This run uses the ASAP7 PDK with modified .lib files. The gates' delay, capacitance and power values were changed, so the results differ from those of the original ASAP7. The other PDK files (.lef, .gds, wire RC) are unchanged.

$ cat config.mk
export PLATFORM = asap7
export DESIGN_NAME = dual_axis_ctrl_sequencer_flat
export DESIGN_NICKNAME = d
export VERILOG_FILES = /design/src/rtl/dual_axis_ctrl_sequencer_if.sv /design/src/rtl/dual_axis_ctrl_sequencer.sv /design/src/flat_wrapper.sv
export SDC_FILE = /design/constraint.sdc
export NUM_CORES = 1
export LEC_CHECK = 0
export ABC_CLOCK_PERIOD_IN_PS = 2030
export BC_NLDM_LIB_FILES = /design/modified/asap7sc7p5t_AO_RVT_FF_nldm_211120.lib /design/modified/asap7sc7p5t_INVBUF_RVT_FF_nldm_220122.lib /design/modified/asap7sc7p5t_OA_RVT_FF_nldm_211120.lib /design/modified/asap7sc7p5t_SIMPLE_RVT_FF_nldm_211120.lib /design/modified/asap7sc7p5t_SEQ_RVT_FF_nldm_220123.lib
export BUFFER_PORTS_ARGS = -buffer_cell BUFx2_ASAP7_75t_R
export CORE_MARGIN = 1
export CORE_UTILIZATION = 51
export CORNER = BC
export DETAILED_ROUTE_END_ITERATION = 12
export PLACE_DENSITY = 0.71
export SYNTH_ARGS = -nofsm -noshare
export SYNTH_HDL_FRONTEND = slang
export SYNTH_SLANG_ARGS = --single-unit
$ cat constraint.sdc
# times in ps, capacitances in fF
create_clock -name clock -period 2030 [get_ports clock]
set_clock_uncertainty 5 [all_clocks]
set_input_delay 203 -clock clock [delete_from_list [all_inputs] [get_ports clock]]
set_output_delay 203 -clock clock [all_outputs]
set_load 10 [all_outputs]
$ cat src/rtl/dual_axis_ctrl_sequencer_if.sv
// Position inputs and servo command outputs of the dual-axis LQR sequencer.
// The slave modport is the sequencer side; the master modport drives positions and ticks.
interface dual_axis_ctrl_sequencer_if;
  logic        ctrl_clock;
  logic [11:0] desired_x;
  logic [11:0] actual_x;
  logic [11:0] desired_y;
  logic [11:0] actual_y;
  logic [11:0] angle_x;
  logic [11:0] angle_y;
  logic        valid;
  logic        busy;
  logic        overrun;

  modport master (
    output ctrl_clock, desired_x, actual_x, desired_y, actual_y,
    input  angle_x, angle_y, valid, busy, overrun
  );

  modport slave (
    input  ctrl_clock, desired_x, actual_x, desired_y, actual_y,
    output angle_x, angle_y, valid, busy, overrun
  );
endinterface

$ cat src/rtl/dual_axis_ctrl_sequencer.sv
// Runs the X and Y axis LQR position arithmetic through one shared pipelined multiplier
// and emits both servo angle commands together with a single valid strobe.
module dual_axis_ctrl_sequencer #(
  parameter logic [11:0]        K_POS        = 12'd326,
  parameter logic [11:0]        K_REF        = 12'd326,
  parameter int                 MULT_LAT     = 3,
  parameter logic signed [12:0] ANGLE_OFFSET = 13'sd0
) (
  input logic                          clock,
  input logic                          reset,
  dual_axis_ctrl_sequencer_if.slave    bus
);

  typedef enum logic [1:0] {
    ST_IDLE   = 2'd0,
    ST_ISSUE  = 2'd1,
    ST_DRAIN  = 2'd2,
    ST_OUTPUT = 2'd3
  } state_t;

  state_t      state_r;
  state_t      state_s;

  logic        ctrl_q_r;
  logic        start_s;
  logic [11:0] op_ax_r;
  logic [11:0] op_dx_r;
  logic [11:0] op_ay_r;
  logic [11:0] op_dy_r;
  logic [1:0]  issue_idx_r;

  logic        load_ops_s;
  logic        mul_vld_s;
  logic [11:0] mul_a_s;
  logic [11:0] mul_b_s;
  logic        out_update_s;

  logic [23:0] pipe_prod_r [MULT_LAT];
  logic        pipe_vld_r  [MULT_LAT];
  logic [1:0]  pipe_tag_r  [MULT_LAT];
  logic        tail_vld_s;
  logic [1:0]  tail_tag_s;
  logic [23:0] tail_prod_s;
  logic [23:0] p_r [4];

  logic [11:0] angle_x_s;
  logic [11:0] angle_y_s;
  logic [11:0] angle_x_r;
  logic [11:0] angle_y_r;
  logic        valid_r;
  logic        busy_r;
  logic        overrun_r;

  // Floor of (p_act - p_des) / 4096, re-centred on 2048 plus trim, saturated to 12 bits.
  // The sum is kept 16 bits wide so extreme gains and trims clamp instead of wrapping.
  function automatic logic [11:0] axis_angle(input logic [23:0] p_act, input logic [23:0] p_des);
    logic signed [24:0] diff;
    logic signed [12:0] scaled;
    logic signed [15:0] sum;
    diff   = $signed({1'b0, p_act}) - $signed({1'b0, p_des});
    scaled = $signed(diff[24:12]);
    sum    = $signed({{3{scaled[12]}}, scaled}) + 16'sd2048
           + $signed({{3{ANGLE_OFFSET[12]}}, ANGLE_OFFSET});
    if (sum < 16'sd0) begin
      return 12'd0;
    end else if (sum > 16'sd4095) begin
      return 12'd4095;
    end else begin
      return sum[11:0];
    end
  endfunction

  assign start_s     = bus.ctrl_clock & ~ctrl_q_r;
  assign tail_vld_s  = pipe_vld_r[MULT_LAT-1];
  assign tail_tag_s  = pipe_tag_r[MULT_LAT-1];
  assign tail_prod_s = pipe_prod_r[MULT_LAT-1];

  // State register
  always_ff @(posedge clock) begin
    if (reset) begin
      state_r <= ST_IDLE;
    end else begin
      state_r <= state_s;
    end
  end

  // Next-state logic; DRAIN ends when the tagged product of the last issue leaves the pipe
  always_comb begin
    state_s = state_r;
    case (state_r)
      ST_IDLE: begin
        if (start_s) state_s = ST_ISSUE;
        else         state_s = ST_IDLE;
      end
      ST_ISSUE: begin
        if (issue_idx_r == 2'd3) state_s = ST_DRAIN;
        else                     state_s = ST_ISSUE;
      end
      ST_DRAIN: begin
        if (tail_vld_s && (tail_tag_s == 2'd3)) state_s = ST_OUTPUT;
        else                                    state_s = ST_DRAIN;
      end
      ST_OUTPUT: state_s = ST_IDLE;
      default:   state_s = ST_IDLE;
    endcase
  end

  // Output decode: operand selection per issue slot and the strobes for the datapath
  always_comb begin
    load_ops_s   = 1'b0;
    mul_vld_s    = 1'b0;
    mul_a_s      = 12'd0;
    mul_b_s      = 12'd0;
    out_update_s = 1'b0;
    case (state_r)
      ST_IDLE: load_ops_s = start_s;
      ST_ISSUE: begin
        mul_vld_s = 1'b1;
        case (issue_idx_r)
          2'd0:    begin mul_a_s = op_ax_r; mul_b_s = K_POS; end
          2'd1:    begin mul_a_s = op_dx_r; mul_b_s = K_REF; end
          2'd2:    begin mul_a_s = op_ay_r; mul_b_s = K_POS; end
          2'd3:    begin mul_a_s = op_dy_r; mul_b_s = K_REF; end
          default: begin mul_a_s = 12'd0;   mul_b_s = 12'd0; end
        endcase
      end
      ST_DRAIN:  out_update_s = 1'b0;
      ST_OUTPUT: out_update_s = 1'b1;
      default:   out_update_s = 1'b0;
    endcase
    angle_x_s = axis_angle(p_r[0], p_r[1]);
    angle_y_s = axis_angle(p_r[2], p_r[3]);
  end

  // Shared multiplier: product, valid and issue tag travel together through the stages
  always_ff @(posedge clock) begin
    if (reset) begin
      for (int i = 0; i < MULT_LAT; i++) begin
        pipe_prod_r[i] <= 24'd0;
        pipe_vld_r[i]  <= 1'b0;
        pipe_tag_r[i]  <= 2'd0;
      end
    end else begin
      pipe_prod_r[0] <= {12'd0, mul_a_s} * {12'd0, mul_b_s};
      pipe_vld_r[0]  <= mul_vld_s;
      pipe_tag_r[0]  <= issue_idx_r;
      for (int i = 1; i < MULT_LAT; i++) begin
        pipe_prod_r[i] <= pipe_prod_r[i-1];
        pipe_vld_r[i]  <= pipe_vld_r[i-1];
        pipe_tag_r[i]  <= pipe_tag_r[i-1];
      end
    end
  end

  // Product capture into p0..p3 by tag
  always_ff @(posedge clock) begin
    if (reset) begin
      for (int i = 0; i < 4; i++) begin
        p_r[i] <= 24'd0;
      end
    end else if (tail_vld_s) begin
      p_r[tail_tag_s] <= tail_prod_s;
    end
  end

  // Tick edge detect, operand snapshot, issue counter and registered outputs
  always_ff @(posedge clock) begin
    if (reset) begin
      ctrl_q_r    <= 1'b0;
      op_ax_r     <= 12'd0;
      op_dx_r     <= 12'd0;
      op_ay_r     <= 12'd0;
      op_dy_r     <= 12'd0;
      issue_idx_r <= 2'd0;
      angle_x_r   <= 12'd2048;
      angle_y_r   <= 12'd2048;
      valid_r     <= 1'b0;
      busy_r      <= 1'b0;
      overrun_r   <= 1'b0;
    end else begin
      ctrl_q_r <= bus.ctrl_clock;
      if (load_ops_s) begin
        op_ax_r <= bus.actual_x;
        op_dx_r <= bus.desired_x;
        op_ay_r <= bus.actual_y;
        op_dy_r <= bus.desired_y;
      end
      if (state_r == ST_ISSUE) issue_idx_r <= issue_idx_r + 2'd1;
      else                     issue_idx_r <= 2'd0;
      if (load_ops_s)        busy_r <= 1'b1;
      else if (out_update_s) busy_r <= 1'b0;
      // busy is still set during OUTPUT, so a tick landing there is an overrun too
      if (start_s && busy_r) overrun_r <= 1'b1;
      valid_r <= out_update_s;
      if (out_update_s) begin
        angle_x_r <= angle_x_s;
        angle_y_r <= angle_y_s;
      end
    end
  end

  assign bus.angle_x = angle_x_r;
  assign bus.angle_y = angle_y_r;
  assign bus.valid   = valid_r;
  assign bus.busy    = busy_r;
  assign bus.overrun = overrun_r;

endmodule

$ cat src/flat_wrapper.sv
// flat-port wrapper written by rule: the top's interface ports become plain ports
module dual_axis_ctrl_sequencer_flat 
#(
  parameter logic [11:0]        K_POS        = 12'd326,
  parameter logic [11:0]        K_REF        = 12'd326,
  parameter int                 MULT_LAT     = 3,
  parameter logic signed [12:0] ANGLE_OFFSET = 13'sd0
)
  (clock, reset, bus_ctrl_clock, bus_desired_x, bus_actual_x, bus_desired_y, bus_actual_y, bus_angle_x, bus_angle_y, bus_valid, bus_busy, bus_overrun);
  dual_axis_ctrl_sequencer_if bus_i ();
  input logic clock;
  input logic reset;
  input wire logic [$bits(bus_i.ctrl_clock)-1:0] bus_ctrl_clock;
  input wire logic [$bits(bus_i.desired_x)-1:0] bus_desired_x;
  input wire logic [$bits(bus_i.actual_x)-1:0] bus_actual_x;
  input wire logic [$bits(bus_i.desired_y)-1:0] bus_desired_y;
  input wire logic [$bits(bus_i.actual_y)-1:0] bus_actual_y;
  output wire logic [$bits(bus_i.angle_x)-1:0] bus_angle_x;
  output wire logic [$bits(bus_i.angle_y)-1:0] bus_angle_y;
  output wire logic [$bits(bus_i.valid)-1:0] bus_valid;
  output wire logic [$bits(bus_i.busy)-1:0] bus_busy;
  output wire logic [$bits(bus_i.overrun)-1:0] bus_overrun;
  assign bus_i.ctrl_clock = bus_ctrl_clock;
  assign bus_i.desired_x = bus_desired_x;
  assign bus_i.actual_x = bus_actual_x;
  assign bus_i.desired_y = bus_desired_y;
  assign bus_i.actual_y = bus_actual_y;
  assign bus_angle_x = bus_i.angle_x;
  assign bus_angle_y = bus_i.angle_y;
  assign bus_valid = bus_i.valid;
  assign bus_busy = bus_i.busy;
  assign bus_overrun = bus_i.overrun;
  dual_axis_ctrl_sequencer #(.K_POS(K_POS), .K_REF(K_REF), .MULT_LAT(MULT_LAT), .ANGLE_OFFSET(ANGLE_OFFSET)) u_core (.clock(clock), .reset(reset), .bus(bus_i));
endmodule
$ cat asap7_excerpts/config.mk
# Some lines of asap7/config.mk
# The design's config.mk overrides what is set with ?=.
export DONT_USE_CELLS          = *x1p*_ASAP7* *xp*_ASAP7*
export DONT_USE_CELLS          += SDF* ICG*
export PLACE_DENSITY ?= 0.60
export MIN_ROUTING_LAYER       ?= M2
export MIN_CLK_ROUTING_LAYER   ?= M4
export MAX_ROUTING_LAYER       ?= M7
$ cat asap7_excerpts/tech.lef
# Some lines of asap7/lef/asap7_tech_1x_201209.lef
LAYER M2
  TYPE ROUTING ;
  DIRECTION HORIZONTAL ;
  WIDTH 0.018 ;
  PITCH 0.045 0.036 ;
END M2
LAYER M3
  TYPE ROUTING ;
  DIRECTION VERTICAL ;
  PITCH 0.036 ;
  WIDTH 0.018 ;
END M3
LAYER M4
  TYPE ROUTING ;
  DIRECTION HORIZONTAL ;
  PITCH 0.048 ;
  WIDTH 0.024 ;
END M4
LAYER M5
  TYPE ROUTING ;
  DIRECTION VERTICAL ;
  PITCH 0.048 ;
  WIDTH 0.024 ;
END M5
LAYER M6
  TYPE ROUTING ;
  DIRECTION HORIZONTAL ;
  PITCH 0.064 ;
  WIDTH 0.032 ;
END M6
LAYER M7
  TYPE ROUTING ;
  DIRECTION VERTICAL ;
  PITCH 0.064 ;
  WIDTH 0.032 ;
  TYPE ROUTING ;
  DIRECTION VERTICAL ;
END M7
# Some lines of asap7/lef/asap7sc7p5t_28_R_1x_220121a.lef
SITE asap7sc7p5t
  CLASS CORE ;
  SIZE 0.054 BY 0.270 ;
END asap7sc7p5t
$ cat asap7_excerpts/setRC.tcl
# Some lines of asap7/setRC.tcl
# Resistance in kohm and capacitance in fF, per um of wire. Final timing uses extracted values instead.
set_layer_rc -layer M2 -resistance 4.62311E-02 -capacitance 1.84542E-01
set_layer_rc -layer M3 -resistance 3.63251E-02 -capacitance 1.53955E-01
set_layer_rc -layer M4 -resistance 2.03083E-02 -capacitance 1.89434E-01
set_layer_rc -layer M5 -resistance 1.93005E-02 -capacitance 1.71593E-01
set_layer_rc -layer M6 -resistance 1.18619E-02 -capacitance 1.76146E-01
set_layer_rc -layer M7 -resistance 1.25311E-02 -capacitance 1.47030E-01
set_wire_rc -signal -resistance 3.23151E-02 -capacitance 1.73323E-01
set_wire_rc -clock -resistance 5.13971E-02 -capacitance 1.44549E-01
$ cat asap7_excerpts/modified/cells.lib
/* modified .lib: these are not the original PDK's values */
/* An excerpt, not the whole library; the values are the modified ones that the flow read. Cells:
   for some kinds of gate, the type with the most instances after synthesis of the first run. Some
   cells of the worst setup path after layout of the first run are included. Delay tables are given
   for some arcs of that path, cut to the rows and columns near its slews and loads. Of an arc's
   conditions, only those that set its delay on the path are kept. The other tables are samples, cut
   to their first index points. All files have the units and conditions of the first. Everything
   else is left out. */
/* /design/modified/asap7sc7p5t_AO_RVT_FF_nldm_211120.lib (modified) */
library (asap7sc7p5t_AO_RVT_FF_nldm_211120) {
  delay_model : table_lookup;
  capacitive_load_unit (1,ff);
  leakage_power_unit : "1pW";
  time_unit : "1ps";
  voltage_unit : "1V";
  input_threshold_pct_fall : 50;
  input_threshold_pct_rise : 50;
  nom_voltage : 0.77;
  output_threshold_pct_fall : 50;
  output_threshold_pct_rise : 50;
  slew_lower_threshold_pct_fall : 10;
  slew_lower_threshold_pct_rise : 10;
  slew_upper_threshold_pct_fall : 90;
  slew_upper_threshold_pct_rise : 90;
  lu_table_template (delay_template_7x7_x1) {
    variable_1 : input_net_transition;
    variable_2 : total_output_net_capacitance;
  }
  cell (AO21x1_ASAP7_75t_R) {
    area : 0.08748;
    leakage_power () {
      value : 95.9577;
    }
    pin (Y) {
      direction : output;
      function : "(A1 * A2) + (B)";
      timing () {
        related_pin : "B";
        timing_sense : positive_unate;
        timing_type : combinational;
        when : "(!A1 * A2)";
        cell_fall (delay_template_7x7_x1) {
          index_1 ("5, 10");
          index_2 ("0.72, 1.44, 2.88");
          values ( \
            "23.9774, 27.4702, 33.5381", \
            "25.7611, 29.2566, 35.3066" \
          );
        }
      }
    }
    pin (A1) {
      direction : input;
      capacitance : 0.601408;
      rise_capacitance : 0.601408;
      fall_capacitance : 0.593249;
    }
    pin (A2) {
      direction : input;
      capacitance : 0.615148;
      rise_capacitance : 0.615148;
      fall_capacitance : 0.614981;
    }
    pin (B) {
      direction : input;
      capacitance : 0.615429;
      rise_capacitance : 0.608013;
      fall_capacitance : 0.615429;
    }
  }
}
/* /design/modified/asap7sc7p5t_INVBUF_RVT_FF_nldm_220122.lib (modified) */
library (asap7sc7p5t_INVBUF_RVT_FF_nldm_211120) {
  lu_table_template (delay_template_7x7_x1) {
    variable_1 : input_net_transition;
    variable_2 : total_output_net_capacitance;
  }
  cell (BUFx2_ASAP7_75t_R) {
    area : 0.0729;
    leakage_power () {
      value : 76.5412;
    }
    pin (Y) {
      direction : output;
      function : "A";
      timing () {
        related_pin : "A";
        timing_sense : positive_unate;
        timing_type : combinational;
        cell_rise (delay_template_7x7_x1) {
          index_1 ("5, 10, 20");
          index_2 ("1.44, 2.88, 5.76");
          values ( \
            "18.7362, 22.1129, 28.1005", \
            "20.9875, 24.3556, 30.3468", \
            "24.9772, 28.3243, 34.3004" \
          );
        }
      }
    }
    pin (A) {
      direction : input;
      capacitance : 0.663598;
      rise_capacitance : 0.663598;
      fall_capacitance : 0.663212;
    }
  }
  cell (INVx1_ASAP7_75t_R) {
    area : 0.04374;
    leakage_power () {
      value : 28.0499;
    }
    pin (Y) {
      direction : output;
      function : "!A";
      timing () {
        related_pin : "A";
        timing_sense : negative_unate;
        timing_type : combinational;
        cell_fall (delay_template_7x7_x1) {
          index_1 ("160, 320");
          index_2 ("11.52, 23.04");
          values ( \
            "70.8272, 106.744", \
            "92.3642, 139.862" \
          );
        }
      }
    }
    pin (A) {
      direction : input;
      capacitance : 0.765762;
      rise_capacitance : 0.765719;
      fall_capacitance : 0.765762;
    }
  }
}
/* /design/modified/asap7sc7p5t_OA_RVT_FF_nldm_211120.lib (modified) */
library (asap7sc7p5t_OA_RVT_FF_nldm_211120) {
  lu_table_template (delay_template_7x7_x1) {
    variable_1 : input_net_transition;
    variable_2 : total_output_net_capacitance;
  }
  power_lut_template (power_template_7x7_x1) {
    variable_1 : input_transition_time;
    variable_2 : total_output_net_capacitance;
  }
  cell (OA211x2_ASAP7_75t_R) {
    area : 0.11664;
    leakage_power () {
      value : 110.969;
    }
    pin (Y) {
      direction : output;
      function : "(A1 * B * C) + (A2 * B * C)";
      internal_power () {
        related_pin : "C";
        when : "(!A1 * A2 * B)";
        rise_power (power_template_7x7_x1) {
          index_1 ("5, 10, 20");
          index_2 ("1.44, 2.88, 5.76");
          values ( \
            "0.270896, 0.277977, 0.288877", \
            "0.268383, 0.275225, 0.286219", \
            "0.265265, 0.271046, 0.274417" \
          );
        }
      }
    }
    pin (A1) {
      direction : input;
      capacitance : 0.524931;
      rise_capacitance : 0.52054;
      fall_capacitance : 0.524931;
    }
    pin (A2) {
      direction : input;
      capacitance : 0.553306;
      rise_capacitance : 0.552965;
      fall_capacitance : 0.553306;
    }
    pin (B) {
      direction : input;
      capacitance : 0.423906;
      rise_capacitance : 0.423906;
      fall_capacitance : 0.417382;
    }
    pin (C) {
      direction : input;
      capacitance : 0.433843;
      rise_capacitance : 0.433843;
      fall_capacitance : 0.425968;
    }
  }
  cell (OAI21x1_ASAP7_75t_R) {
    area : 0.11664;
    pin (Y) {
      direction : output;
      function : "(!A1 * !A2) + (!B)";
      timing () {
        related_pin : "B";
        timing_sense : negative_unate;
        timing_type : combinational;
        when : "(!A1 * A2)";
        cell_rise (delay_template_7x7_x1) {
          index_1 ("5, 10, 20, 40");
          index_2 ("2.88, 5.76");
          values ( \
            "7.11865, 10.7496", \
            "8.68744, 12.352", \
            "11.3882, 15.6298", \
            "15.1761, 20.8054" \
          );
        }
      }
    }
    pin (A1) {
      direction : input;
      capacitance : 1.20203;
      rise_capacitance : 1.20203;
      fall_capacitance : 1.18817;
    }
    pin (A2) {
      direction : input;
      capacitance : 1.04655;
      rise_capacitance : 1.04528;
      fall_capacitance : 1.04655;
    }
    pin (B) {
      direction : input;
      capacitance : 1.33752;
      rise_capacitance : 1.33692;
      fall_capacitance : 1.33752;
    }
  }
}
/* /design/modified/asap7sc7p5t_SIMPLE_RVT_FF_nldm_211120.lib (modified) */
library (asap7sc7p5t_SIMPLE_RVT_FF_nldm_250407) {
  lu_table_template (delay_template_7x7) {
    variable_1 : input_net_transition;
    variable_2 : total_output_net_capacitance;
  }
  power_lut_template (power_template_7x7) {
    variable_1 : input_transition_time;
    variable_2 : total_output_net_capacitance;
  }
  cell (AND2x2_ASAP7_75t_R) {
    area : 0.08748;
    cell_leakage_power : 126.118;
    leakage_power () {
      value : 126.118;
    }
    pin (Y) {
      direction : output;
      function : "(A * B)";
      timing () {
        related_pin : "B";
        timing_sense : positive_unate;
        timing_type : combinational;
        cell_rise (delay_template_7x7) {
          index_1 ("5, 10");
          index_2 ("1.44, 2.88");
          values ( \
            "13.825, 16.2108", \
            "15.207, 17.5825" \
          );
        }
      }
    }
    pin (A) {
      direction : input;
      capacitance : 0.480698;
      rise_capacitance : 0.480698;
      fall_capacitance : 0.471101;
    }
    pin (B) {
      direction : input;
      capacitance : 0.490459;
      rise_capacitance : 0.489718;
      fall_capacitance : 0.490459;
    }
  }
  cell (MAJx2_ASAP7_75t_R) {
    area : 0.13122;
    cell_leakage_power : 145.621;
    leakage_power () {
      value : 145.621;
    }
    pin (Y) {
      direction : output;
      function : "(A * B) + (A * C) + (B * C)";
      timing () {
        related_pin : "A";
        timing_sense : positive_unate;
        timing_type : combinational;
        when : "(B * !C)";
        cell_fall (delay_template_7x7) {
          index_1 ("40, 80, 160");
          index_2 ("1.44, 2.88, 5.76");
          values ( \
            "29.5584, 32.2755, 36.7064", \
            "37.0403, 39.86, 44.4071", \
            "47.6015, 50.7885, 55.6098" \
          );
        }
      }
    }
    pin (A) {
      direction : input;
      capacitance : 0.745901;
      rise_capacitance : 0.745901;
      fall_capacitance : 0.745555;
    }
    pin (B) {
      direction : input;
      capacitance : 1.41329;
      rise_capacitance : 1.4008;
      fall_capacitance : 1.41329;
    }
    pin (C) {
      direction : input;
      capacitance : 1.21708;
      rise_capacitance : 1.2142;
      fall_capacitance : 1.21708;
    }
  }
  cell (NAND2x1_ASAP7_75t_R) {
    area : 0.08748;
    cell_leakage_power : 48.195;
    leakage_power () {
      value : 48.195;
    }
    pin (Y) {
      direction : output;
      function : "(!A) + (!B)";
      timing () {
        related_pin : "A";
        timing_sense : negative_unate;
        timing_type : combinational;
        cell_rise (delay_template_7x7) {
          index_1 ("5, 10");
          index_2 ("0.72, 1.44");
          values ( \
            "8.68553, 10.9281", \
            "10.5213, 12.7772" \
          );
        }
      }
      internal_power () {
        related_pin : "B";
        rise_power (power_template_7x7) {
          index_1 ("5, 10, 20");
          index_2 ("0.72, 1.44, 2.88");
          values ( \
            "0.207194, 0.22653, 0.244222", \
            "0.188973, 0.205749, 0.225262", \
            "0.182531, 0.192567, 0.206031" \
          );
        }
      }
    }
    pin (A) {
      direction : input;
      capacitance : 0.884764;
      rise_capacitance : 0.884764;
      fall_capacitance : 0.857154;
    }
    pin (B) {
      direction : input;
      capacitance : 0.886051;
      rise_capacitance : 0.884731;
      fall_capacitance : 0.886051;
    }
  }
  cell (NOR2x1_ASAP7_75t_R) {
    area : 0.08748;
    cell_leakage_power : 49.5427;
    leakage_power () {
      value : 49.5427;
    }
    pin (Y) {
      direction : output;
      function : "(!A * !B)";
      timing () {
        related_pin : "A";
        timing_sense : negative_unate;
        timing_type : combinational;
        cell_rise (delay_template_7x7) {
          index_1 ("5, 10, 20");
          index_2 ("0.72, 1.44, 2.88");
          values ( \
            "8.30596, 10.6185, 15.1415", \
            "9.79789, 12.1842, 16.7298", \
            "11.72, 14.5651, 19.616" \
          );
        }
      }
    }
    pin (A) {
      direction : input;
      capacitance : 1.23107;
      rise_capacitance : 1.18961;
      fall_capacitance : 1.23107;
    }
    pin (B) {
      direction : input;
      capacitance : 1.24773;
      rise_capacitance : 1.24773;
      fall_capacitance : 1.24552;
    }
  }
  cell (OR3x1_ASAP7_75t_R) {
    area : 0.08748;
    cell_leakage_power : 63.3418;
    leakage_power () {
      value : 63.3418;
    }
    pin (Y) {
      direction : output;
      function : "(A) + (B) + (C)";
      timing () {
        related_pin : "C";
        timing_sense : positive_unate;
        timing_type : combinational;
        cell_fall (delay_template_7x7) {
          index_1 ("5, 10, 20");
          index_2 ("2.88, 5.76, 11.52, 23.04");
          values ( \
            "30.8264, 39.3885, 55.2473, 86.2491", \
            "31.8499, 40.4182, 56.2816, 87.284", \
            "33.8137, 42.3894, 58.268, 89.2461" \
          );
        }
      }
    }
    pin (A) {
      direction : input;
      capacitance : 0.699454;
      rise_capacitance : 0.699454;
      fall_capacitance : 0.69814;
    }
    pin (B) {
      direction : input;
      capacitance : 0.65611;
      rise_capacitance : 0.643562;
      fall_capacitance : 0.65611;
    }
    pin (C) {
      direction : input;
      capacitance : 0.691507;
      rise_capacitance : 0.677484;
      fall_capacitance : 0.691507;
    }
  }
  cell (XNOR2x2_ASAP7_75t_R) {
    area : 0.16038;
    cell_leakage_power : 208.393;
    leakage_power () {
      value : 208.393;
    }
    pin (Y) {
      direction : output;
      function : "(A * B) + (!A * !B)";
    }
    pin (A) {
      direction : input;
      capacitance : 1.08224;
      rise_capacitance : 1.07583;
      fall_capacitance : 1.08224;
    }
    pin (B) {
      direction : input;
      capacitance : 1.01434;
      rise_capacitance : 1.01434;
      fall_capacitance : 0.918217;
    }
  }
  cell (XOR2x2_ASAP7_75t_R) {
    area : 0.16038;
    pin (Y) {
      direction : output;
      function : "(A * !B) + (!A * B)";
      timing () {
        related_pin : "B";
        timing_sense : non_unate;
        timing_type : combinational;
        cell_rise (delay_template_7x7) {
          index_1 ("10, 20, 40");
          index_2 ("1.44, 2.88");
          values ( \
            "23.8686, 26.3367", \
            "26.6512, 29.1172", \
            "30.8142, 33.2692" \
          );
        }
      }
    }
    pin (A) {
      direction : input;
      capacitance : 0.995826;
      rise_capacitance : 0.918719;
      fall_capacitance : 0.995826;
    }
    pin (B) {
      direction : input;
      capacitance : 1.08174;
      rise_capacitance : 1.08174;
      fall_capacitance : 1.0752;
    }
  }
}
/* /design/modified/asap7sc7p5t_SEQ_RVT_FF_nldm_220123.lib (modified) */
library (asap7sc7p5t_SEQ_RVT_FF_nldm_220123) {
  lu_table_template (delay_template_7x7) {
    variable_1 : input_net_transition;
    variable_2 : total_output_net_capacitance;
  }
  power_lut_template (passive_power_template_7x1) {
    variable_1 : input_transition_time;
  }
  cell (DFFHQNx1_ASAP7_75t_R) {
    area : 0.2916;
    leakage_power () {
      value : 106.996;
    }
    pin (QN) {
      direction : output;
      function : "IQN";
      timing () {
        related_pin : "CLK";
        timing_sense : non_unate;
        timing_type : rising_edge;
        cell_rise (delay_template_7x7) {
          index_1 ("10, 20");
          index_2 ("11.52, 23.04");
          values ( \
            "112.073, 161.312", \
            "116.228, 165.483" \
          );
        }
      }
    }
    pin (CLK) {
      direction : input;
      capacitance : 0.475029;
      rise_capacitance : 0.470879;
      fall_capacitance : 0.475029;
      internal_power () {
        when : "(!D * !QN)";
        fall_power (passive_power_template_7x1) {
          index_1 ("5, 10");
          values ( \
            "0.613148, 0.608199" \
          );
        }
      }
    }
    pin (D) {
      direction : input;
      capacitance : 0.565429;
      rise_capacitance : 0.565429;
      fall_capacitance : 0.563523;
    }
    ff (IQN,IQNN) {
      clocked_on : "CLK";
      next_state : "!D";
    }
  }
}
(results with the modified .lib)
Cells and area after synthesis of the first run, for the excerpt's cell types
{"cell_type": "DFFHQNx1", "n": 229, "area_um2": 66.776}
{"cell_type": "NAND2x1", "n": 119, "area_um2": 10.410}
{"cell_type": "INVx1", "n": 108, "area_um2": 4.724}
{"cell_type": "OA211x2", "n": 99, "area_um2": 11.547}
{"cell_type": "OR3x1", "n": 96, "area_um2": 8.398}
{"cell_type": "OAI21x1", "n": 74, "area_um2": 8.631}
{"cell_type": "NOR2x1", "n": 73, "area_um2": 6.386}
{"cell_type": "BUFx2", "n": 68, "area_um2": 4.957}
{"cell_type": "XNOR2x2", "n": 62, "area_um2": 9.944}
{"cell_type": "AND2x2", "n": 59, "area_um2": 5.161}
{"cell_type": "AO21x1", "n": 37, "area_um2": 3.237}
{"cell_type": "MAJx2", "n": 24, "area_um2": 3.149}
{"cell_type": "XOR2x2", "n": 23, "area_um2": 3.689}
{"cell_type": "other types (29)", "n": 223, "area_um2": 27.833}
{"cell_type": "total", "n": 1294, "area_um2": 174.843}

Cell delays on the worst setup path of the routed design of the first run
Extracted parasitics: loads include the wires, and delays are computed at the effective capacitance, not at the whole load.
{"block": "layout_launch", "path_kind": "reg-to-reg", "launch_clock_arrival_ps": 112.4}
{"cell_type": "DFFHQNx1", "arc": "CLK -> QN", "edges": "rise -> rise", "input_wire_delay_ps": 0.0, "in_slew_ps": 19.1, "fanout": 23, "load_cap_fF": 18.55, "arc_delay_ps": 144.5, "t_out_ps": 256.9}
{"cell_type": "INVx1", "arc": "A -> Y", "edges": "rise -> fall", "input_wire_delay_ps": 4.0, "in_slew_ps": 195.2, "fanout": 17, "load_cap_fF": 11.64, "arc_delay_ps": 75.5, "t_out_ps": 336.4}
{"cell_type": "OA211x2", "arc": "C -> Y", "edges": "fall -> fall", "input_wire_delay_ps": 0.8, "in_slew_ps": 101.5, "fanout": 1, "load_cap_fF": 0.73, "arc_delay_ps": 51.0, "t_out_ps": 388.2}
{"cell_type": "OR3x1", "arc": "C -> Y", "edges": "fall -> fall", "input_wire_delay_ps": 0.1, "in_slew_ps": 11.2, "fanout": 13, "load_cap_fF": 11.20, "arc_delay_ps": 54.5, "t_out_ps": 442.8}
{"cell_type": "INVx1", "arc": "A -> Y", "edges": "fall -> rise", "input_wire_delay_ps": 2.2, "in_slew_ps": 74.2, "fanout": 13, "load_cap_fF": 12.73, "arc_delay_ps": 61.7, "t_out_ps": 506.6}
{"cell_type": "FAx1", "arc": "B -> SN", "edges": "rise -> fall", "input_wire_delay_ps": 0.6, "in_slew_ps": 90.4, "fanout": 3, "load_cap_fF": 2.77, "arc_delay_ps": 78.4, "t_out_ps": 585.6}
{"cell_type": "AO21x1", "arc": "A1 -> Y", "edges": "fall -> fall", "input_wire_delay_ps": 0.2, "in_slew_ps": 62.5, "fanout": 1, "load_cap_fF": 0.54, "arc_delay_ps": 41.0, "t_out_ps": 626.8}
{"cell_type": "AO32x1", "arc": "A3 -> Y", "edges": "fall -> fall", "input_wire_delay_ps": 0.0, "in_slew_ps": 12.2, "fanout": 1, "load_cap_fF": 2.57, "arc_delay_ps": 46.6, "t_out_ps": 673.5}
{"cell_type": "FAx1", "arc": "A -> CON", "edges": "fall -> rise", "input_wire_delay_ps": 0.2, "in_slew_ps": 28.5, "fanout": 3, "load_cap_fF": 3.50, "arc_delay_ps": 35.7, "t_out_ps": 709.4}
{"cell_type": "FAx1", "arc": "CON -> SN", "edges": "rise -> fall", "input_wire_delay_ps": 0.0, "in_slew_ps": 57.9, "fanout": 3, "load_cap_fF": 3.15, "arc_delay_ps": 29.4, "t_out_ps": 738.9}
{"cell_type": "MAJx2", "arc": "A -> Y", "edges": "fall -> fall", "input_wire_delay_ps": 0.2, "in_slew_ps": 68.0, "fanout": 2, "load_cap_fF": 1.97, "arc_delay_ps": 35.8, "t_out_ps": 774.9}
{"cell_type": "MAJx2", "arc": "C -> Y", "edges": "fall -> fall", "input_wire_delay_ps": 0.2, "in_slew_ps": 12.5, "fanout": 1, "load_cap_fF": 0.68, "arc_delay_ps": 20.9, "t_out_ps": 795.9}
{"cell_type": "AO21x1", "arc": "B -> Y", "edges": "fall -> fall", "input_wire_delay_ps": 0.1, "in_slew_ps": 8.8, "fanout": 1, "load_cap_fF": 1.37, "arc_delay_ps": 28.5, "t_out_ps": 824.4}
{"cell_type": "OAI21x1", "arc": "B -> Y", "edges": "fall -> rise", "input_wire_delay_ps": 0.1, "in_slew_ps": 19.3, "fanout": 3, "load_cap_fF": 3.31, "arc_delay_ps": 11.7, "t_out_ps": 836.3}
{"cell_type": "MAJx2", "arc": "C -> Y", "edges": "rise -> rise", "input_wire_delay_ps": 0.2, "in_slew_ps": 39.2, "fanout": 1, "load_cap_fF": 0.67, "arc_delay_ps": 22.4, "t_out_ps": 858.9}
{"cell_type": "AO221x1", "arc": "A2 -> Y", "edges": "rise -> rise", "input_wire_delay_ps": 0.1, "in_slew_ps": 7.3, "fanout": 1, "load_cap_fF": 1.13, "arc_delay_ps": 34.6, "t_out_ps": 893.5}
{"cell_type": "XOR2x2", "arc": "B -> Y", "edges": "rise -> rise", "input_wire_delay_ps": 0.1, "in_slew_ps": 19.8, "fanout": 1, "load_cap_fF": 0.62, "arc_delay_ps": 25.2, "t_out_ps": 918.8}
{"cell_type": "AND2x2", "arc": "B -> Y", "edges": "rise -> rise", "input_wire_delay_ps": 0.1, "in_slew_ps": 6.3, "fanout": 1, "load_cap_fF": 0.65, "arc_delay_ps": 12.9, "t_out_ps": 931.7}
{"block": "layout_capture", "arrival_ps": 931.8, "t_required_ps": 2122.0, "setup_slack_ps": 1190.2}

(results with the modified .lib)
==> results of run 1 <==
registers in the layout (all words and copies together) (netlist names):
register,flops
u_core.p_r,80
u_core.pipe_prod_r,60
u_core.bus.angle_x,12
u_core.bus.angle_y,12
u_core.op_ax_r,12
u_core.op_ay_r,12
u_core.op_dx_r,12
u_core.op_dy_r,12
u_core.pipe_tag_r,6
u_core.pipe_vld_r,3
u_core.issue_idx_r,2
u_core.state_r,2
u_core.bus.busy,1
u_core.bus.overrun,1
u_core.bus.valid,1
u_core.ctrl_q_r,1
area by class of cell:
type,instances,share of cell area
Sequential cell,229,0.363
Tap cell,136,0.0216
Clock buffer,33,0.0269
Inverter,110,0.0266
Multi-Input combinational cell,874,0.527
Clock inverter,5,0.00222
Timing Repair Buffer,80,0.0324
worst reg2reg max path, stage by stage (launching register included):
cell	delay, ps
DFFHQNx1	145
INVx1	80
OA211x2	52
OR3x1	55
INVx1	64
FAx1	79
AO21x1	41
AO32x1	47
FAx1	65
MAJx2	36
MAJx2	21
AO21x1	29
OAI21x1	12
MAJx2	23
AO221x1	35
XOR2x2	25
AND2x2	13
layout by cell type (no fill, tap or decap), drive strengths merged, types with 4 or more instances in the layout:
cell type / count
AO31: 4
NOR3: 6
AO221: 9
NOR2: 74
XOR2: 23
OA31: 4
DFFHQN: 229
AO211: 6
NAND2: 119
BUF: 113
AND4: 12
AO22: 10
AND3: 42
INV: 115
XNOR2: 62
AOI211: 4
OR3: 98
OAI22: 10
MAJ: 24
AND2: 59
OAI21: 74
OA211: 99
AOI21: 15
FA: 14
OR2: 22
OA21: 28
AO21: 38
synthesized netlist by cell type, drive strengths merged (4+ instances only):
cell	instances	area share
OA31	4	0.0050
AOI21	15	0.010
AO22	10	0.0075
OAI22	10	0.0083
FA	14	0.016
INV	110	0.028
BUF	81	0.036
OA211	99	0.066
NAND2	119	0.060
AO21	38	0.019
AO31	4	0.0053
NOR2	74	0.037
AND3	42	0.021
AOI211	4	0.0040
OAI21	74	0.049
XOR2	23	0.021
XNOR2	62	0.057
AND4	12	0.0070
AO211	6	0.0080
DFFHQN	229	0.38
OR2	22	0.011
MAJ	24	0.018
NOR3	6	0.0055
AO221	9	0.0075
AND2	59	0.030
OA21	28	0.016
OR3	98	0.049
power by group through the flow:
stage / clock (W) / sequential, W / combinational [W]
2_1_floorplan: 0 / 0.000158 / 0.0000414
3_3_place_gp: 0 / 0.000159 / 0.0000447
3_5_place_dp: 0 / 0.000159 / 0.0000450
4_1_cts: 0.000114 / 0.000154 / 0.0000451
5_1_grt: 0.000120 / 0.000154 / 0.0000471
6_report: 0.000113 / 0.000154 / 0.0000450
per-stage QoR:
| step | util | hold WS (ps) | power, W | area [um2] | std cells |
|---|---|---|---|---|---|
| global placement | 0.527 | 47.8 | 0.000204 | 179 | 1429 |
| CTS | 0.542 | 41.1 | 0.000313 | 184 | 1467 |
| global route | 0.542 | 41.7 | 0.000321 | 184 | 1467 |
| floorplan | - | 46.8 | 0.000199 | 175 | 1294 |
| detailed placement | 0.527 | 47.9 | 0.000204 | 179 | 1429 |
| finish | 0.542 | 40.7 | 0.000311 | 184 | 1467 |
final timing paths:
| kind | endpoint | from | cells past startpoint | slack [ps] |
|---|---|---|---|---|
| worst max-delay path | u_core.pipe_prod_r[0][17]$_SDFF_PP0_ | u_core.issue_idx_r[0]$_SDFF_PP0_ | 16 | 1190 |
| worst min-delay path | u_core.pipe_prod_r[0][43]$_SDFF_PP0_ | u_core.pipe_prod_r[0][19]$_SDFF_PP0_ | 1 | 41 |
| worst max register to register | u_core.pipe_prod_r[0][17]$_SDFF_PP0_ | u_core.issue_idx_r[0]$_SDFF_PP0_ | 16 | 1190 |
| worst min register to register | u_core.pipe_prod_r[0][43]$_SDFF_PP0_ | u_core.pipe_prod_r[0][19]$_SDFF_PP0_ | 1 | 41 |
cell families after synthesis:
kind of cell | count (synthesis)
AND/OR/NAND/NOR | 439
AO/OA/AOI/OAI | 312
flip-flops | 229
buffers and inverters | 191
XOR/XNOR | 85
adder cells (fa/ha/maj) | 38
metal layers:
metal  wire (um)  share of wire
M2          1170           0.41
M3          1480           0.51
M4           147          0.051
M5            83          0.029
M6             0              0
M7             0              0
==> results.json, run 1 <==
{
  "ctsResizeCount": 0,
  "numCtsBuffers": 23,
  "dr.pass1.iters": 4,
  "grt_overflow": 0,
  "synth-adder-area-share": 0.0344,
  "cts_root_buffer": "BUFx4",
  "ir_worst_vdd_uv": 556,
  "grt_pass1_wl_um": 4720,
  "finalHoldViolations": 0,
  "post-place-ws_ps": 1192,
  "powerDensity_nw_per_um2": 1690,
  "grt_use_m2": 0.190,
  "grtUsageTotal": 0.0837,
  "cts_hold_buf": 0,
  "multi_input_area_um2": 97.0,
  "cts_setup_buffers": 0,
  "grt_start_max_net_pins": 98,
  "start_util": 0.516,
  "fmax_mhz": 1190,
  "slowest_delay_ps": 145,
  "nFillCells": 1709,
  "fin_crit_ps": 840,
  "final_nets": 1383,
  "drc": 0,
  "pwr-share-clk": 0.362,
  "setup_slack_ps": 1190,
  "slowest_stage": "DFFHQNx1",
  "seq_area_um2": 66.8,
  "setup_viol": 0,
  "critPathMostFrequentCell": "MAJx2",
  "syn_to_final_growth_pct": 5.20,
  "required_ps": 2122,
  "ys.flop_type": "DFFHQNx1",
  "syn_inst": 1294,
  "synth-seq-cells": 229,
  "worstMarginPinSlew_ps": 281,
  "cp-start-kind": "register",
  "setup-tns-final_ps": 0,
  "clk_latency_ps": 114,
  "grtUsagem4": 0.0164,
  "endpoint_kind": "register",
  "place_hpwl_um": 2090,
  "io_pins": 78,
  "port_buffers": 77,
  "syn_area_per_cell_um2": 0.135,
  "hp-class": "register to register",
  "run_status": "finished, final reports clean",
  "wl_per_cell_um": 1.96,
  "path_clk_slew_ps": 19,
  "drive_gt1_frac": 0.346,
  "combPwrFrac": 0.145,
  "drv_slew": 0,
  "rsz0062_at_grt": "false",
  "wirelength_um": 2870,
  "drtAntennaViolNets": 0,
  "synth_area_um2": 175,
  "cts_tree": "done",
  "synth_compound_area_frac": 0.216,
  "die_h_um": 20.5,
  "sw_frac_of_total": 0.272,
  "fin_crit_sh": 0.414,
  "path_buf_inv": 2,
  "cap_viol_max_count": 0,
  "seq_power_share": 0.494,
  "worstPathArrival_ps": 932,
  "grt_busiest_layer": "M2",
  "p_leak_nw": 115,
  "via_per_inst": 7.29,
  "p_int_w": 0.000226,
  "clk_path_buf_depth": 3,
  "grt_pass1_vias": 10156,
  "path_delay_family": "adder cells",
  "globalplace.congestion": 0.559,
  "cp_max_fo": 23,
  "rows": 68,
  "synth_comb_area_leader": "simple AND/OR/NAND/NOR gates",
  "switchingPower_w": 0.0000848,
  "diodes": 0,
  "yosysWarningCount": 4,
  "cp_cell_sequence": "INVx1, OA211x2, OR3x1, INVx1, FAx1, AO21x1, AO32x1, FAx1, MAJx2, MAJx2, AO21x1, OAI21x1, MAJx2, AO221x1, XOR2x2, AND2x2",
  "htree_levels": 1,
  "die_w_um": 20.5,
  "crit_type": "register to register",
  "ys_async_sr_fraction": 0,
  "relSlewSlack": 0.123,
  "synth-simple-area-share": 0.225,
  "cts.sinks": 229,
  "vias": 10692,
  "drt_iter0_drc": 256,
  "die-area_um2": 421,
  "synth_xor_area_frac": 0.0780,
  "syn_nets": 1359,
  "ys_types": 42,
  "ys_seq_area_frac": 0.382,
  "fp.coreArea_um2": 339,
  "use_m3": 0.180
}
No activity file was read; power rests on OpenSTA's default activity.
==> run 2, diff against run 1 <==
--- a/config.mk
+++ b/config.mk
@@ -5,7 +5,7 @@
 export SDC_FILE = /design/constraint.sdc
 export NUM_CORES = 1
 export LEC_CHECK = 0
-export ABC_CLOCK_PERIOD_IN_PS = 2030
+export ABC_CLOCK_PERIOD_IN_PS = 810
 export BC_NLDM_LIB_FILES = /design/modified/asap7sc7p5t_AO_RVT_FF_nldm_211120.lib /design/modified/asap7sc7p5t_INVBUF_RVT_FF_nldm_220122.lib /design/modified/asap7sc7p5t_OA_RVT_FF_nldm_211120.lib /design/modified/asap7sc7p5t_SIMPLE_RVT_FF_nldm_211120.lib /design/modified/asap7sc7p5t_SEQ_RVT_FF_nldm_220123.lib
 export BUFFER_PORTS_ARGS = -buffer_cell BUFx2_ASAP7_75t_R
 export CORE_MARGIN = 1
==> constraint.sdc (replaced) <==
# times in ps, capacitances in fF
create_clock -name clock -period 810 [get_ports clock]
set_clock_uncertainty 5 [all_clocks]
set_input_delay 81 -clock clock [delete_from_list [all_inputs] [get_ports clock]]
set_output_delay 81 -clock clock [all_outputs]
set_load 10 [all_outputs]
(results with the modified .lib)
==> results.json, run 2 (same netlist as run 1, synthesis figures left out) <==
{
  "run_status": "finished, final reports clean",
  "cts.sinks": 229,
  "layout.cells.non_filler": 1569,
  "fmax_mhz": 1330,
  "cp_max_fo": 36,
  "final_common_cell": "DFFHQNx1",
  "cts_root_buffer": "BUFx4",
  "grt_overflow": 0,
  "finalHoldViolations": 0,
  "relSlewSlack": 0.222,
  "largest-register": "u_core.p_r",
  "ir_worst_vdd_uv": 1380,
  "syn_to_final_growth_pct": 9.74,
  "path_clk_slew_ps": 19,
  "fin_util": 0.566,
  "drc": 0,
  "fp.coreArea_um2": 339,
  "port_buffers": 77,
  "final_cell_mix": "DFFHQNx1 (229), BUFx2 (180), NAND2x1 (119), INVx1 (107), OA211x2 (99)",
  "timing.rr.start": "u_core.issue_idx_r[1]$_SDFF_PP0_",
  "dp_cells": 1433,
  "hp-class": "primary input to register",
  "grt_pass1_wl_um": 4890,
  "via_per_inst": 7.21,
  "htree_levels": 1,
  "wl_per_cell_um": 1.88,
  "setup_slack_ps": 56.2,
  "drv_slew": 0,
  "cp-start-kind": "register",
  "hold-worst-slack_ps": 9.37,
  "p_leak_nw": 120,
  "r2r-end": "u_core.pipe_prod_r[0][17]$_SDFF_PP0_",
  "crit_path_start": "u_core.issue_idx_r[1]$_SDFF_PP0_",
  "grtUsageTotal": 0.0860,
  "endpoint_kind": "register",
  "cts_setup_buffers": 0,
  "drt_iter0_drc": 250,
  "cap_viol_max_count": 0,
  "io_pins": 78,
  "worstPathArrival_ps": 843,
  "drive_gt1_frac": 0.392,
  "rsz0062_at_grt": "false",
  "powerDensity_nw_per_um2": 4210,
  "reg_top3": "u_core.p_r (80), u_core.pipe_prod_r (60)",
  "setup-tns-final_ps": 0,
  "die_h_um": 20.5,
  "numCtsBuffers": 22,
  "rows": 68,
  "required_ps": 899,
  "die-area_um2": 421,
  "fin_crit_ps": 754,
  "cts_tree": "done",
  "grt_start_max_net_pins": 98,
  "crit_end": "u_core.pipe_prod_r[0][17]$_SDFF_PP0_",
  "place_hpwl_um": 2080,
  "final_nets": 1484,
  "dr.pass1.iters": 4,
  "die_w_um": 20.5,
  "worst-r2r-setup-slack_ps": 56,
  "crit_type": "register to register",
  "wirelength_um": 2950,
  "grt_pass1_vias": 10567,
  "globalplace.congestion": 0.546,
  "start_util": 0.516,
  "setup_viol": 0,
  "clk_latency_ps": 113,
  "rr_worst_depth": 17,
  "vias": 11319,
  "drtAntennaViolNets": 0,
  "clk_path_buf_depth": 3,
  "fin_crit_sh": 0.931,
  "worstMarginPinSlew_ps": 249,
  "largest_reg_flops": 80,
  "diodes": 0,
  "post-place-ws_ps": 58.0
}
## run 2: changes by cell type in the layout (fill, tap and decap cells not counted), moves of 2 or more
cell	delta
BUFx2	+98
BUFx8	+2
BUFx3	+5
INVx3	-2
## run 2: worst min path at each step
stage	startpoint	to	slack, ps	cells after the start
after floorplan	u_core.bus.angle_y[1]$_SDFFE_PP0P_	u_core.bus.angle_y[1]$_SDFFE_PP0P_	47	1
after global placement	u_core.pipe_tag_r[0][0]$_SDFF_PP0_	u_core.pipe_tag_r[0][2]$_SDFF_PP0_	48	1
after detailed placement	u_core.pipe_prod_r[0][2]$_SDFF_PP0_	u_core.pipe_prod_r[0][26]$_SDFF_PP0_	48	1
after CTS	bus_ctrl_clock	u_core.ctrl_q_r$_SDFF_PP0_	3	4
after global routing	bus_ctrl_clock	u_core.ctrl_q_r$_SDFF_PP0_	2	4
final	bus_ctrl_clock	u_core.ctrl_q_r$_SDFF_PP0_	9	4
## run 2: what timing repair did
item / CTS / global route
hold buffers: 98 / 0
endpoints found under the hold margin: 49 / 0
endpoints found under the setup margin: 0 / 0
gates resized for setup: 0 / 0
## run 2: report_power, final
| group | internal [W] | switching, W | total [W] |
|---|---|---|---|
| logic | 0.0000615 | 0.0000628 | 0.000124 |
| clock network | 0.000163 | 0.000137 | 0.000299 |
| registers | 0.000373 | 0.0000110 | 0.000384 |
| total | 0.000597 | 0.000210 | 0.000808 |
## run 2: area by class of cell
type                            instances  area, um2
Inverter                              110       4.88
Clock inverter                          2      0.117
Fill cell                            1691        147
Sequential cell                       229       66.8
Timing Repair Buffer                  182       13.4
Multi-Input combinational cell        874       97.0
Tap cell                              136       3.97
Clock buffer                           36       5.73
## run 2: through the flow
step / power, W / instance area (um2)
finish: 0.000808 / 192
detailed placement: 0.000512 / 179
global route: 0.000831 / 192
global placement: 0.000512 / 179
CTS: 0.000812 / 192
floorplan: 0.000500 / 175
## run 2: critical path: stages, from the launching register on
cell and delay, ps:
DFFHQNx1 62, BUFx3 58, INVx4 27, AO31x2 33, OR3x1 54, INVx1 62
FAx1 79, AO21x1 42, AO32x1 47, FAx1 65, MAJx2 36, MAJx2 21
AO21x1 28, OAI21x1 12, MAJx2 22, AO221x1 35, XOR2x2 25, AND2x2 13
## run 2: metal layers
metal | wire length, um | global-route usage | up-vias | part of all wire
M1 | - | - | 4616 | -
M2 | 1160 | 0.198 | 6172 | 0.39
M3 | 1520 | 0.184 | 445 | 0.52
M4 | 185 | 0.0158 | 86 | 0.063
M5 | 76 | 0.0179 | 0 | 0.026
M6 | 0 | 0 | 0 | 0
M7 | 0 | 0 | - | 0
